<file path="src/rtl/sdsu_bus_pkg.sv">
// Shared definitions for the SDSU multiply-slave bus: sequencer states,
// register map and default widths.
package sdsu_bus_pkg;

    localparam int unsigned DEFAULT_DATA_W = 32;
    localparam int unsigned DEFAULT_ADDR_W = 32;

    localparam int unsigned ADDR_RESULT = 0;
    localparam int unsigned ADDR_OP_A   = 1;
    localparam int unsigned ADDR_OP_B   = 2;

    typedef enum logic [2:0] {
        StIdle,
        StWrA,
        StWrB,
        StPoll,
        StResp
    } bm_state_e;

endpackage

</file>
<file path="src/rtl/bus_master.sv">
// Sequencer for the SDSU multiply slave: write A, write B, poll for the product.
// Optional poll timeout enabled by defining BUS_MASTER_TIMEOUT_EN.
module bus_master
    import sdsu_bus_pkg::*;
#(
    parameter int unsigned DATA_W         = DEFAULT_DATA_W,
    parameter int unsigned ADDR_W         = DEFAULT_ADDR_W,
    parameter int unsigned HOLD_CYCLES    = 2,
    parameter int unsigned TIMEOUT_CYCLES = 64
) (
    input  logic              i_clk,
    input  logic              i_rst,
    input  logic              i_req_valid,
    output logic              o_req_ready,
    input  logic [DATA_W-1:0] i_req_a,
    input  logic [DATA_W-1:0] i_req_b,
    output logic              o_rsp_valid,
    input  logic              i_rsp_ready,
    output logic [DATA_W-1:0] o_rsp_data,
    output logic              o_rsp_err,
    output logic              o_valid,
    output logic              o_start,
    output logic [ADDR_W-1:0] o_address,
    output logic [DATA_W-1:0] o_register_data,
    input  logic              i_exec,
    input  logic              i_write,
    input  logic              i_ready,
    input  logic [DATA_W-1:0] i_result_data
);

    localparam int unsigned HOLD_W = (HOLD_CYCLES > 1) ? $clog2(HOLD_CYCLES) : 1;

    bm_state_e         r_state, w_state_nxt;
    logic [HOLD_W-1:0] r_hold, w_hold_nxt;
    logic [DATA_W-1:0] r_op_a, w_op_a_nxt;
    logic [DATA_W-1:0] r_op_b, w_op_b_nxt;
    logic [DATA_W-1:0] r_rsp_data, w_rsp_data_nxt;
    logic              r_req_ready, w_req_ready_nxt;
    logic              r_rsp_valid, w_rsp_valid_nxt;
    logic              r_valid, w_valid_nxt;
    logic              r_start, w_start_nxt;
    logic [ADDR_W-1:0] r_address, w_address_nxt;
    logic [DATA_W-1:0] r_register_data, w_register_data_nxt;
    logic              w_hold_last;

`ifdef BUS_MASTER_TIMEOUT_EN
    localparam int unsigned TMO_W = $clog2(TIMEOUT_CYCLES + 1);
    logic [TMO_W-1:0] r_tmo, w_tmo_nxt;
    logic             r_rsp_err, w_rsp_err_nxt;
`endif

    // Slave status is observation-only; parameter kept for a uniform interface.
    logic [1:0] w_unused;
    assign w_unused = {i_exec, TIMEOUT_CYCLES[0]};

    assign w_hold_last = (r_hold == HOLD_W'(HOLD_CYCLES - 1));

    always_comb begin
        w_state_nxt    = r_state;
        w_hold_nxt     = r_hold;
        w_op_a_nxt     = r_op_a;
        w_op_b_nxt     = r_op_b;
        w_rsp_data_nxt = r_rsp_data;
`ifdef BUS_MASTER_TIMEOUT_EN
        w_tmo_nxt      = '0;
        w_rsp_err_nxt  = r_rsp_err;
`endif
        unique case (r_state)
            StIdle: begin
                if (i_req_valid && r_req_ready) begin
                    w_state_nxt = StWrA;
                    w_hold_nxt  = '0;
                    w_op_a_nxt  = i_req_a;
                    w_op_b_nxt  = i_req_b;
                end
            end
            StWrA: begin
                if (w_hold_last) begin
                    w_state_nxt = StWrB;
                    w_hold_nxt  = '0;
                end else begin
                    w_hold_nxt = r_hold + 1'b1;
                end
            end
            StWrB: begin
                if (w_hold_last) begin
                    w_state_nxt = StPoll;
                    w_hold_nxt  = '0;
                end else begin
                    w_hold_nxt = r_hold + 1'b1;
                end
            end
            StPoll: begin
                if (i_ready && i_write) begin
                    w_state_nxt    = StResp;
                    w_rsp_data_nxt = i_result_data;
`ifdef BUS_MASTER_TIMEOUT_EN
                    w_rsp_err_nxt  = 1'b0;
                end else if (r_tmo == TMO_W'(TIMEOUT_CYCLES - 1)) begin
                    w_state_nxt    = StResp;
                    w_rsp_data_nxt = '0;
                    w_rsp_err_nxt  = 1'b1;
                end else begin
                    w_tmo_nxt = r_tmo + 1'b1;
`endif
                end
            end
            StResp: begin
                if (i_rsp_ready) begin
                    w_state_nxt = StIdle;
                end
            end
            default: w_state_nxt = StIdle;
        endcase

        // Response fields only carry meaning while the response is offered.
        if (w_state_nxt != StResp) begin
            w_rsp_data_nxt = '0;
`ifdef BUS_MASTER_TIMEOUT_EN
            w_rsp_err_nxt  = 1'b0;
`endif
        end
    end

    // Moore outputs registered from the next state so they track it exactly.
    always_comb begin
        w_req_ready_nxt     = (w_state_nxt == StIdle);
        w_rsp_valid_nxt     = (w_state_nxt == StResp);
        w_valid_nxt         = (w_state_nxt == StWrA) || (w_state_nxt == StWrB);
        w_start_nxt         = (w_state_nxt == StPoll);
        w_address_nxt       = ADDR_W'(ADDR_RESULT);
        w_register_data_nxt = '0;
        if (w_state_nxt == StWrA) begin
            w_address_nxt       = ADDR_W'(ADDR_OP_A);
            w_register_data_nxt = w_op_a_nxt;
        end else if (w_state_nxt == StWrB) begin
            w_address_nxt       = ADDR_W'(ADDR_OP_B);
            w_register_data_nxt = w_op_b_nxt;
        end
    end

    always_ff @(posedge i_clk) begin
        if (i_rst) begin
            r_state         <= StIdle;
            r_hold          <= '0;
            r_op_a          <= '0;
            r_op_b          <= '0;
            r_rsp_data      <= '0;
            r_req_ready     <= 1'b0;
            r_rsp_valid     <= 1'b0;
            r_valid         <= 1'b0;
            r_start         <= 1'b0;
            r_address       <= '0;
            r_register_data <= '0;
`ifdef BUS_MASTER_TIMEOUT_EN
            r_tmo           <= '0;
            r_rsp_err       <= 1'b0;
`endif
        end else begin
            r_state         <= w_state_nxt;
            r_hold          <= w_hold_nxt;
            r_op_a          <= w_op_a_nxt;
            r_op_b          <= w_op_b_nxt;
            r_rsp_data      <= w_rsp_data_nxt;
            r_req_ready     <= w_req_ready_nxt;
            r_rsp_valid     <= w_rsp_valid_nxt;
            r_valid         <= w_valid_nxt;
            r_start         <= w_start_nxt;
            r_address       <= w_address_nxt;
            r_register_data <= w_register_data_nxt;
`ifdef BUS_MASTER_TIMEOUT_EN
            r_tmo           <= w_tmo_nxt;
            r_rsp_err       <= w_rsp_err_nxt;
`endif
        end
    end

    assign o_req_ready     = r_req_ready;
    assign o_rsp_valid     = r_rsp_valid;
    assign o_rsp_data      = r_rsp_data;
    assign o_valid         = r_valid;
    assign o_start         = r_start;
    assign o_address       = r_address;
    assign o_register_data = r_register_data;
`ifdef BUS_MASTER_TIMEOUT_EN
    assign o_rsp_err       = r_rsp_err;
`else
    assign o_rsp_err       = 1'b0;
`endif

endmodule

</file>
<file path="config.mk">
export PLATFORM = asap7
export DESIGN_NAME = bus_master
export DESIGN_NICKNAME = d
export VERILOG_FILES = /design/src/rtl/sdsu_bus_pkg.sv /design/src/rtl/bus_master.sv
export SDC_FILE = /design/constraint.sdc
export NUM_CORES = 1
export LEC_CHECK = 0
export ABC_AREA = 1
export BUFFER_PORTS_ARGS = -buffer_cell BUFx2_ASAP7_75t_R
export CAP_MARGIN = 20
export CORE_MARGIN = 2.5
export CORE_UTILIZATION = 42
export CORNER = TC
export CTS_BUF_LIST = BUFx4_ASAP7_75t_R BUFx8_ASAP7_75t_R BUFx16f_ASAP7_75t_R
export CTS_CLUSTER_SIZE = 10
export DETAILED_ROUTE_END_ITERATION = 12
export PLACE_DENSITY = 0.69
export SYNTH_ARGS = -nofsm -noshare
export SYNTH_HDL_FRONTEND = slang
export SYNTH_SLANG_ARGS = --single-unit
</file>
<file path="constraint.sdc">
# times in ps, capacitances in fF
create_clock -name i_clk -period 320 [get_ports i_clk]
set_input_delay 16 -clock i_clk [delete_from_list [all_inputs] [get_ports i_clk]]
set_output_delay 16 -clock i_clk [all_outputs]
set_load 10 [all_outputs]
</file>
# After elaboration in Yosys (flattened, before gate mapping)
# Index checks and enable logic that the tools add are counted.
[op_classes] add_sub_neg=1 mux=17 n_eq_ne=10 n_reduce_logical=11
[op_table] operator="32-bit two-way mux" count=6
[op_table] operator="3-bit two-way mux" count=5
[op_table] operator="3-bit one-hot mux with 5 select lines" count=1
[op_table] operator="3-bit by 2-bit == test with 1-bit output (second input constant)" count=4
[op_table] operator="3-bit by 1-bit == test with 1-bit output (second input constant)" count=2
[op_table] operator="3-bit == test (second input constant)" count=2
[op_table] operator="3-bit logical NOT" count=2
[op_table] operator="2-bit OR reduction" count=3
[op_table] operator="2-bit AND reduction" count=2
[op_table] operator="1-bit two-way mux" count=3
[op_table] operator="3-bit inequality test (second input constant)" count=1
[op_table] operator="1-bit logical AND" count=2
[op_table] operator="2-bit two-way mux" count=1
[op_table] operator="2-bit inequality test (second input constant)" count=1
[op_table] operator="1-bit one-hot mux with 2 select lines" count=1
[op_table] operator="2-bit nonzero test" count=1
[op_table] operator="1-bit adder (second input constant)" count=1
[op_table] operator="1-bit logical OR" count=1
[totals] inputBits=103 elab_cells=51 output_inout_bits=101 ff_bits=138

# Longest topological paths before layout
# Gate-level depths: netlist of the first run.
[logic_depth] depth_word=6 depth_mapped=9 ltp_nobuf=7

# Worst setup path before layout of the first run
# OpenSTA, ideal clock, no wires.
[synth_path] path_type="register to register" start="register r_state[1]" end="register r_rsp_data[10] (netlist: o_rsp_data[10])" path_slack_ps=50.3 arrival_ps=249.4 setup_ps=20.2 path_stages_with_launch=9 required_ps=299.8 synth_period_minus_slack_ps=269.7 n_path_buf=2 path_cell_list="DFFHQNx1 -> INVx3 -> NAND3x2 -> OR2x2 -> BUFx6f -> AOI21x1 -> NAND2x2 -> BUFx12f -> NOR2x2"
[synth_via] elab_chain_len=4
[synth_rtl] item="from (decl)" line="bus_master.sv:33" source="bm_state_e r_state, w_state_nxt;"
[synth_rtl] item="from (signal assigned)" line="bus_master.sv:144" source="r_state <= StIdle;"
[synth_rtl] item="from (signal assigned)" line="bus_master.sv:160" source="r_state <= w_state_nxt;"
[synth_rtl] item="3-bit == test, or another cell as far along" line="bus_master.sv:68" source="unique case (r_state)"
[synth_rtl] item="3-bit one-hot mux with 5 select lines" line="bus_master.sv:68"
[synth_rtl] item="3-bit inequality test" line="bus_master.sv:117" source="if (w_state_nxt != StResp) begin"
[synth_rtl] item="2-bit OR reduction (no line)"
[synth_rtl] item="to (signal assigned)" line="bus_master.sv:164" source="r_rsp_data <= w_rsp_data_nxt;"
[synth_rtl] item="to (decl)" line="bus_master.sv:37" source="logic [DATA_W-1:0] r_rsp_data, w_rsp_data_nxt;"
# Parallel ways exist; a longest one is shown, timed or not.
# A chain may end at the register's enable or synchronous reset.

# Final worst setup path of the first run
[layout_path] start="register r_state[2]" end="register r_rsp_data[17] (netlist: o_rsp_data[17])"
# The elaborated chain is that of the path after synthesis.

==> results of run 1 <==
## sequential cells by signal (all words and copies together) (netlist names)
| register | cells |
|---|---|
| o_address | 2 |
| o_register_data | 32 |
| o_req_ready | 1 |
| o_rsp_data | 32 |
| o_start | 1 |
| o_valid | 1 |
| r_hold | 1 |
| r_op_a | 32 |
| r_op_b | 32 |
| r_state | 3 |
## per-layer routing
layer | track usage | vias to the layer above | wire length [µm]
M1 | - | 3280 | -
M4 | 0.0377 | 134 | 283
M7 | 0 | - | 0
M2 | 0.136 | 4032 | 852
M3 | 0.134 | 425 | 1180
M6 | 0 | 0 | 0
M5 | 0.0363 | 2 | 176
## through the flow
step	TNS [ps]	hold WS (ps)	setup slack [ps]	instance area, µm²
after CTS	0	-44.1	7.38	132
final	0	3.55	13.0	142
after floorplan	0	38.6	50.3	99.6
after global routing	-0.939	3.50	-0.939	142
after detailed placement	0	56.6	30.4	110
after global placement	0	57.0	31.7	110
## worst paths after layout
check	to	from	depth (start not counted)
min reg2reg	o_register_data[13]	r_op_b[13]	3
max	o_rsp_data[17]	r_state[2]	10
max reg2reg	o_rsp_data[17]	r_state[2]	10
min	r_state[2]	i_rsp_ready	7
## worst max-delay path: stages (launching register included)
cell	delay, ps
DFFHQNx1	50
BUFx3	32
INVx4	13
NOR2x1	16
BUFx3	51
AND4x1	42
BUFx2	20
AOI21x1	8
BUFx2	26
NOR2x2	10
BUFx2	19
## cells in the mapped netlist, drive strengths merged
| cell | number |
|---|---|
| DFFHQN | 137 |
| INV | 132 |
| BUF | 80 |
| AOI21 | 76 |
| NAND2 | 66 |
| NAND3 | 57 |
| OR3 | 41 |
| NOR2 | 40 |
| AND2 | 36 |
| OAI21 | 35 |
| AND4 | 32 |
| AO21 | 3 |
| OR2 | 3 |
| AND3 | 2 |
| NOR3 | 1 |
| OR4 | 1 |
| TIELO | 1 |
## power by group through the flow
stage / clock, W / sequential [W] / combinational (W)
floorplan: 0 / 0.000615 / 0.000295
CTS: 0.000694 / 0.000604 / 0.000363
finish: 0.000687 / 0.000602 / 0.000398
global route: 0.000715 / 0.000603 / 0.000416
detailed placement: 0 / 0.000619 / 0.000331
global placement: 0 / 0.000619 / 0.000329
## repair_timing
action / in CTS / in global routing
setup buffers: 0 / 2
endpoints found under the hold margin: 134 / 71
setup endpoints to repair: 0 / 1
resized for setup: 0 / 2
hold buffers: 208 / 134
## final cells by class
class,instances,area [µm²]
Inverter,132,5.95
Tap cell,110,3.21
Sequential cell,137,40.0
Multi-Input combinational cell,393,44.9
Clock inverter,8,0.656
Fill cell,1116,83.8
Clock buffer,24,6.60
Timing Repair Buffer,534,39.6
Tie cell,31,1.36
## cell families (layout without fill, tap and decap cells)
group	Yosys count	count (layout)	synth area share
other	1	31	0.000445
buffers and inverters	212	698	0.136
flip-flops	137	137	0.406
AND/OR/NAND/NOR	279	279	0.323
AO/OA/AOI/OAI	114	114	0.134
==> results.py, run 1 <==
metrics = {
    "outcome": {
        "status": "finished, final reports clean",
    },
    "synthesis": {
        "yosysUniqueCellTypes": 30,
        "ys_warn_count": 1,
        "syn_inst": 743,
        "syn_area_um2": 98.3,
        "synth-seq-cells": 137,
        "ys_seq_area_frac": 0.406,
        "yosys-top-cells-area": "DFFHQNx1, AOI21x1, NAND3x1",
        "synth.avg_cell_area_um2": 0.132,
        "yosysTopAreaCellShare": 0.406,
        "synth_top_area_cell": "DFFHQNx1",
    },
    "setup_path": {
        "ff2ff_setup_slack_ps": 13,
        "endpoint_kind": "flip-flop",
        "startpoint_type": "flip-flop",
        "crit_type": "flip-flop to flip-flop",
        "cp.required_ps": 410,
        "worst-path-max-fanout": 32,
        "crit_arrival_ps": 397,
    },
    "clock_tree": {
        "root_buffer": "BUFx4",
        "cts_tree": "done",
        "clk_latency_ps": 105,
        "clk_pin_slew_worst_paths_ps": 13,
        "cts_num_sinks": 137,
        "clockBufferDepth": 2,
        "h-tree-depth": 4,
        "cts_buffers": 17,
    },
    "detailed_routing": {
        "drt_iter0_drc": 68,
        "ant_nets": 0,
        "vias": 7873,
        "via_per_inst": 5.75,
        "wl_per_cell_um": 1.82,
        "detailedRoute.firstPassIterationCount": 4,
        "drc": 0,
        "routed_wl_mm": 2.50,
    },
    "placed_design": {
        "place_inst": 993,
        "hpwl_mm": 1.59,
        "gp_congestion": 0.516,
        "io_buffers": 171,
    },
    "power_and_ir_drop": {
        "power.net_switching_w": 0.000507,
        "pwr-share-comb": 0.236,
        "leakage_nw": 138,
        "ir_drop_mv": 5.07,
        "p_total_w": 0.00169,
        "powerDensity_nw_per_um2": 11900,
        "p_clk_frac": 0.407,
        "p_int_w": 0.00118,
        "p_seq_frac": 0.357,
        "swShare": 0.300,
    },
    "timing": {
        "relSlewSlack": 0.255,
        "tightest_slew_ps": 238,
        "fin_worst_skew_ps": 5.39,
        "period_needed_ps": 307,
        "hold_viol_final": 0,
        "fmax_mhz": 3260,
        "drv_slew": 0,
        "period_share": 0.959,
        "setup_viol": 0,
    },
    "cells_and_area": {
        "antenna_cells": 0,
        "finalNetCount": 1349,
        "syn_to_final_growth_pct": 44.8,
        "final_common_cell": "BUFx2",
        "final_util": 0.629,
        "final_cell_mix": "BUFx2, DFFHQNx1, INVx1, AOI21x1, NAND2x1",
        "fin_cells": 1369,
        "drive_above_1_share": 0.519,
    },
    "global_route": {
        "grt_pass1_wl_mm": 3.66,
        "grt_pass1_vias": 7147,
        "grt.overflow.total": 0,
        "grt.total_usage": 0.0700,
        "grt_max_degree": 47,
    },
    "floorplanning": {
        "die_area_um2": 412,
        "rows": 55,
        "die_w_um": 20.3,
        "core_um2": 226,
        "start_util": 0.435,
        "ios": 204,
        "die_h_um": 20.3,
    },
    "run": {
        "max_cap_viol_count": 0,
    },
    "hold_path": {
        "hold_path_class": "input pin to flip-flop",
    },
}
Power figures use the tool's default switching activity.
==> run 2, diff against run 1 <==
Settings changed: CAP_MARGIN 20 to 5, CORE_UTILIZATION 42 to 49, PLACE_DENSITY 0.69 to 0.78.
Clock period 320 ps to 380 ps, I/O delays scaled along.
==> run 2 against run 1 <==
  * Count of clock-buffer cells in the layout is 2 lower
  * Sequential cell count stayed put
  * Critical path depth is 3 lower
  * Sequential share of layout area is 0.71 points higher
  * First-iteration DRC count is 69% higher
  * Register-to-register slack worse by 6 ps
  * Critical endpoint is now o_register_data[21]
==> results.py, run 2 (synthesis gave the netlist of run 1 again) <==
metrics = {
    "detailed_routing": {
        "routed_wl_mm": 2.50,
        "wl_m2_um": 781,
        "vias": 7810,
        "via_per_inst": 5.93,
        "m3_length_mm": 1.27,
        "wl_per_cell_um": 1.90,
        "drc": 0,
        "drt_iter0_drc": 115,
        "detailedRoute.firstPassIterationCount": 6,
        "ant_nets": 0,
        "wl_m4_um": 289,
    },
    "clock_tree": {
        "cts_setup_buffers": 0,
        "cts_buffers": 17,
        "cts_num_sinks": 137,
        "clockBufferDepth": 2,
        "clk_latency_ps": 105,
        "h-tree-depth": 4,
        "clk_pin_slew_worst_paths_ps": 14,
        "cts_tree": "done",
        "cts_resized": 0,
        "root_buffer": "BUFx4",
    },
    "power_and_ir_drop": {
        "p_int_w": 0.000991,
        "swShare": 0.298,
        "pwr-share-comb": 0.234,
        "p_seq_frac": 0.360,
        "powerDensity_nw_per_um2": 10200,
        "power.net_switching_w": 0.000422,
        "ir_drop_mv": 4.46,
        "leakage_nw": 131,
        "p_clk_frac": 0.405,
    },
    "timing": {
        "period_needed_ps": 373,
        "drv_slew": 0,
        "setup_viol": 0,
        "relSlewSlack": 0.219,
        "fmax_mhz": 2680,
        "tightest_slew_ps": 250,
        "setup_slack_ps": 6.96,
        "period_share": 0.982,
        "fin_worst_skew_ps": 5.99,
        "hold_viol_final": 0,
        "hold-worst-slack_ps": 0.948,
    },
    "cells_and_area": {
        "final_util": 0.715,
        "fin_cells": 1316,
        "final_common_cell": "BUFx2",
        "syn_to_final_growth_pct": 41.1,
        "final_cell_mix": "BUFx2, DFFHQNx1, INVx1, AOI21x1, NAND2x1",
        "antenna_cells": 0,
        "finalNetCount": 1306,
        "drive_above_1_share": 0.500,
    },
    "floorplanning": {
        "ios": 204,
        "die_h_um": 19.2,
        "rows": 51,
        "die_area_um2": 367,
        "die_w_um": 19.2,
        "core_um2": 194,
        "start_util": 0.507,
    },
    "setup_path": {
        "endpoint_kind": "flip-flop",
        "crit_type": "flip-flop to flip-flop",
        "startpoint_type": "flip-flop",
        "cpLargestDelayFamily": "simple AND/OR/NAND/NOR gates",
        "reg2reg_depth": 7,
        "worstSetupStartpoint": "r_state[2]",
        "cpPeakStageDelay_ps": 91,
        "cp.required_ps": 477,
        "timing.rr.start": "r_state[2]",
        "path_depth": 7,
        "path_cells": "NAND2x2 -> NOR2x2 -> NAND2x1 -> NAND2x2 -> NAND3x2 -> OAI21x1 -> BUFx2",
        "ff2ff_setup_slack_ps": 7,
        "worst-path-max-fanout": 34,
        "path_buf_inv": 1,
        "endpoint": "o_register_data[21]",
        "cpMaxStageDelayCell": "DFFHQNx1",
        "cp_common_cell": "NAND2x2",
        "crit_arrival_ps": 470,
        "r2r-end": "o_register_data[21]",
    },
    "placed_design": {
        "dp_slack_ps": 39.9,
        "io_buffers": 171,
        "gp_congestion": 0.522,
        "hpwl_mm": 1.55,
        "place_inst": 981,
    },
    "global_route": {
        "grt_pass1_wl_mm": 3.65,
        "grt_max_degree": 65,
        "grt_pass1_vias": 7136,
        "grt.overflow.total": 0,
        "grt.total_usage": 0.0779,
    },
    "run": {
        "max_cap_viol_count": 0,
    },
    "hold_path": {
        "hold_path_class": "input pin to flip-flop",
        "min_from": "i_req_a[3]",
    },
    "outcome": {
        "status": "finished, final reports clean",
    },
}
## run 2: cell count changes in the layout (fill, tap and decap cells not counted), moves of 2 or more
cell      before  now
DFFHQNx2       2    0
BUFx4          3    1
DFFHQNx1     135  137
BUFx2        513  476
BUFx3         14    9
## run 2: per-stage QoR
step	TNS (ps)	cell area [µm²]	power, W
2_1_floorplan	0	99.6	0.000766
3_3_place_gp	0	109	0.000796
3_5_place_dp	0	109	0.000798
4_1_cts	0	131	0.00140
5_1_grt	-12.3	139	0.00145
6_report	0	139	0.00141
## run 2: final cells by class
cell class	count	area, µm²
tap	102	2.97
tie	31	1.36
clock inverter	8	0.642
multi-input combinational	393	44.9
clock buffer	22	6.55
inverter	132	5.95
timing repair buffer	491	36.4
sequential	137	39.9
fill	844	55.4
## run 2: timing repair
action	in CTS	in global routing
endpoints found under the setup margin	0	1
hold buffers	205	100
endpoints found under the hold margin	134	53
## run 2: worst min path at each step
stage,to,slack [ps],depth (start not counted)
detailed placement,o_valid,57,2
CTS,r_op_b[24],-40,4
global placement,o_valid,56,2
floorplan,o_rsp_data[31],42,3
global route,o_register_data[3],1,6
finish,o_register_data[3],0.9,6
## run 2: worst min-delay path: cells and delay by family
kind | cells | cell delay, ps
AOI/OAI and AO/OA | 1 | 7
buffers and inverters | 3 | 47
and+or+nand+nor | 2 | 30
## run 2: layer usage
layer / track usage / share of wire / vias to the layer above
M7: 0 / 0 / -
M6: 0 / 0 / 0
M5: 0.0372 / 0.063 / 0
M4: 0.0405 / 0.12 / 141
M3: 0.158 / 0.51 / 491
M2: 0.145 / 0.31 / 3986
M1: - / - / 3192
## run 2: power by group through the flow
stage / combinational (W) / sequential, W / clock [W]
floorplan: 0.000249 / 0.000518 / 0
global placement: 0.000275 / 0.000521 / 0
detailed placement: 0.000276 / 0.000522 / 0
CTS: 0.000309 / 0.000509 / 0.000578
global route: 0.000345 / 0.000510 / 0.000592
finish: 0.000331 / 0.000509 / 0.000573
==> run 3, diff against run 2 <==
Settings changed: CORE_ASPECT_RATIO set to 0.5.
==> run 3 against run 2 <==
  * Non-clock buffer count grew 28
  * Core utilization grew 0.64 points
  * Worst hold slack gained 0.88 ps
  * Sequential cell count is the same
  * Cell count is the same
  * Register-to-register slack gained 38 ps
  * Sequential power is essentially flat
  * Sequential share of layout area shrank 0.28 points
==> results.py, run 3 (synthesis gave the netlist of run 1 again) <==
metrics = {
    "detailed_routing": {
        "drt_iter0_drc": 118,
        "wl_per_cell_um": 2.02,
        "wl_m4_um": 261,
        "ant_nets": 0,
        "m3_length_mm": 1.36,
        "vias": 8045,
        "detailedRoute.firstPassIterationCount": 4,
        "routed_wl_mm": 2.66,
        "wl_m2_um": 805,
        "via_per_inst": 6.11,
        "drc": 0,
    },
    "global_route": {
        "grt_max_degree": 43,
        "grt.total_usage": 0.0793,
        "grtUsagem4": 0.0339,
        "busiest_layer": "M3",
        "grt.overflow.total": 0,
        "grt_use_m2": 0.142,
        "grt_pass1_wl_mm": 3.79,
        "gr-usage-m3": 0.164,
        "grt_pass1_vias": 7302,
    },
    "setup_path": {
        "endpoint_kind": "flip-flop",
        "startpoint_type": "flip-flop",
        "timing.rr.start": "r_state[2]",
        "cpMaxStageDelayCell": "DFFHQNx1",
        "crit_type": "flip-flop to flip-flop",
        "cpPeakStageDelay_ps": 92,
        "cp_common_cell": "NAND2x2",
        "ff2ff_setup_slack_ps": 45,
        "worst-path-max-fanout": 13,
        "crit_arrival_ps": 433,
        "reg2reg_depth": 8,
        "path_cells": "NAND2x2 -> NOR2x2 -> NAND2x1 -> NAND2x2 -> NAND3x2 -> BUFx6f -> OAI21x1 -> BUFx2",
        "r2r-end": "o_register_data[12]",
        "cp.required_ps": 478,
    },
    "floorplanning": {
        "ios": 204,
        "die_w_um": 25.0,
        "start_util": 0.506,
        "rows": 36,
        "die_h_um": 15.0,
        "die_area_um2": 376,
        "core_um2": 194,
    },
    "clock_tree": {
        "cts_num_sinks": 137,
        "clk_pin_slew_worst_paths_ps": 15,
        "clockBufferDepth": 2,
        "cts_tree": "done",
        "cts_setup_buffers": 0,
        "cts_buffers": 17,
        "h-tree-depth": 4,
        "clk_latency_ps": 106,
        "cts_resized": 0,
        "root_buffer": "BUFx4",
        "ctsHoldBuffers": 201,
    },
    "outcome": {
        "status": "finished, final reports clean",
    },
    "timing": {
        "grt_setup_unrepaired": "false",
        "tightest_slew_ps": 141,
        "period_share": 0.881,
        "fmax_mhz": 2990,
        "fin_tns_setup_ps": 0,
        "setup_slack_ps": 45.1,
        "fin_worst_skew_ps": 6.49,
        "hold_viol_final": 0,
        "setup_viol": 0,
        "period_needed_ps": 335,
        "relSlewSlack": 0.560,
        "drv_slew": 0,
    },
    "cells_and_area": {
        "drive_above_1_share": 0.512,
        "final_common_cell": "BUFx2",
        "final_cell_mix": "BUFx2, DFFHQNx1, INVx1, AOI21x1, NAND2x1",
        "syn_to_final_growth_pct": 42.4,
        "finalNetCount": 1334,
        "antenna_cells": 0,
    },
    "placed_design": {
        "hpwl_mm": 1.62,
        "io_buffers": 171,
        "gp_congestion": 0.527,
        "dp_slack_ps": 71.8,
    },
    "run": {
        "max_cap_viol_count": 0,
    },
    "hold_path": {
        "holdPathEnd": "r_state[0]",
        "min_from": "i_ready",
        "holdPathStages": 7,
        "hold_path_class": "input pin to flip-flop",
    },
    "power_and_ir_drop": {
        "leakage_nw": 135,
        "powerDensity_nw_per_um2": 10200,
        "ir_drop_mv": 4.95,
    },
}
## run 3: changes by cell type in the layout (fill, tap and decap cells not counted), moves of 2 or more
cell,delta
BUFx2,+25
INVx2,-2
INVx6,+2
INVx3,+4
BUFx3,+3
## run 3: critical path: cells and delay by family (launching register included)
kind	cells	cell delay [ps]
simple gates	5	148
flops	1	92
buf+inv	2	62
compound gates	1	13
## run 3: worst max-delay path by stage
| stage | from | end | slack (ps) | cells after the start |
|---|---|---|---|---|
| final | r_state[2] | o_register_data[12] | 45 | 8 |
| after global routing | r_state[1] | o_register_data[15] | 33 | 8 |
| after global placement | r_state[2] | o_register_data[15] | 75 | 7 |
| after CTS | r_state[2] | o_register_data[12] | 52 | 8 |
| after floorplan | r_state[1] | o_rsp_data[10] | 110 | 8 |
| after detailed placement | r_state[2] | o_register_data[13] | 72 | 7 |
## run 3: where the power goes
part	switching [W]	internal (W)
Combinational	0.000212	0.000123
Clock	0.000213	0.000373
Sequential	0.0000157	0.000491
Total	0.000441	0.000987
## run 3: metrics by stage
stage | util | area (µm²) | total power [W] | instances | hold slack, ps
detailed placement | 0.560 | 109 | 0.000799 | 954 | 60.0
global route | 0.721 | 140 | 0.00146 | 1316 | 0.934
global placement | 0.560 | 109 | 0.000796 | 954 | 59.2
CTS | 0.673 | 131 | 0.00141 | 1187 | -42.4
finish | 0.721 | 140 | 0.00143 | 1316 | 1.83
floorplan | - | 99.6 | 0.000766 | 773 | 41.6
## run 3: area by class of cell
class	instances	area, µm²
Inverter	132	5.95
Tap cell	72	2.10
Timing Repair Buffer	519	38.4
Clock buffer	21	6.37
Fill cell	863	54.2
Multi-Input combinational cell	393	44.9
Clock inverter	11	0.948
Tie cell	31	1.36
Sequential cell	137	39.9
## run 3: per-layer routing
metal,part of all wire,up-vias
M1,-,3251
M3,0.51,484
M4,0.098,169
M5,0.090,2
M7,0,-
M6,0,2
M2,0.30,4137
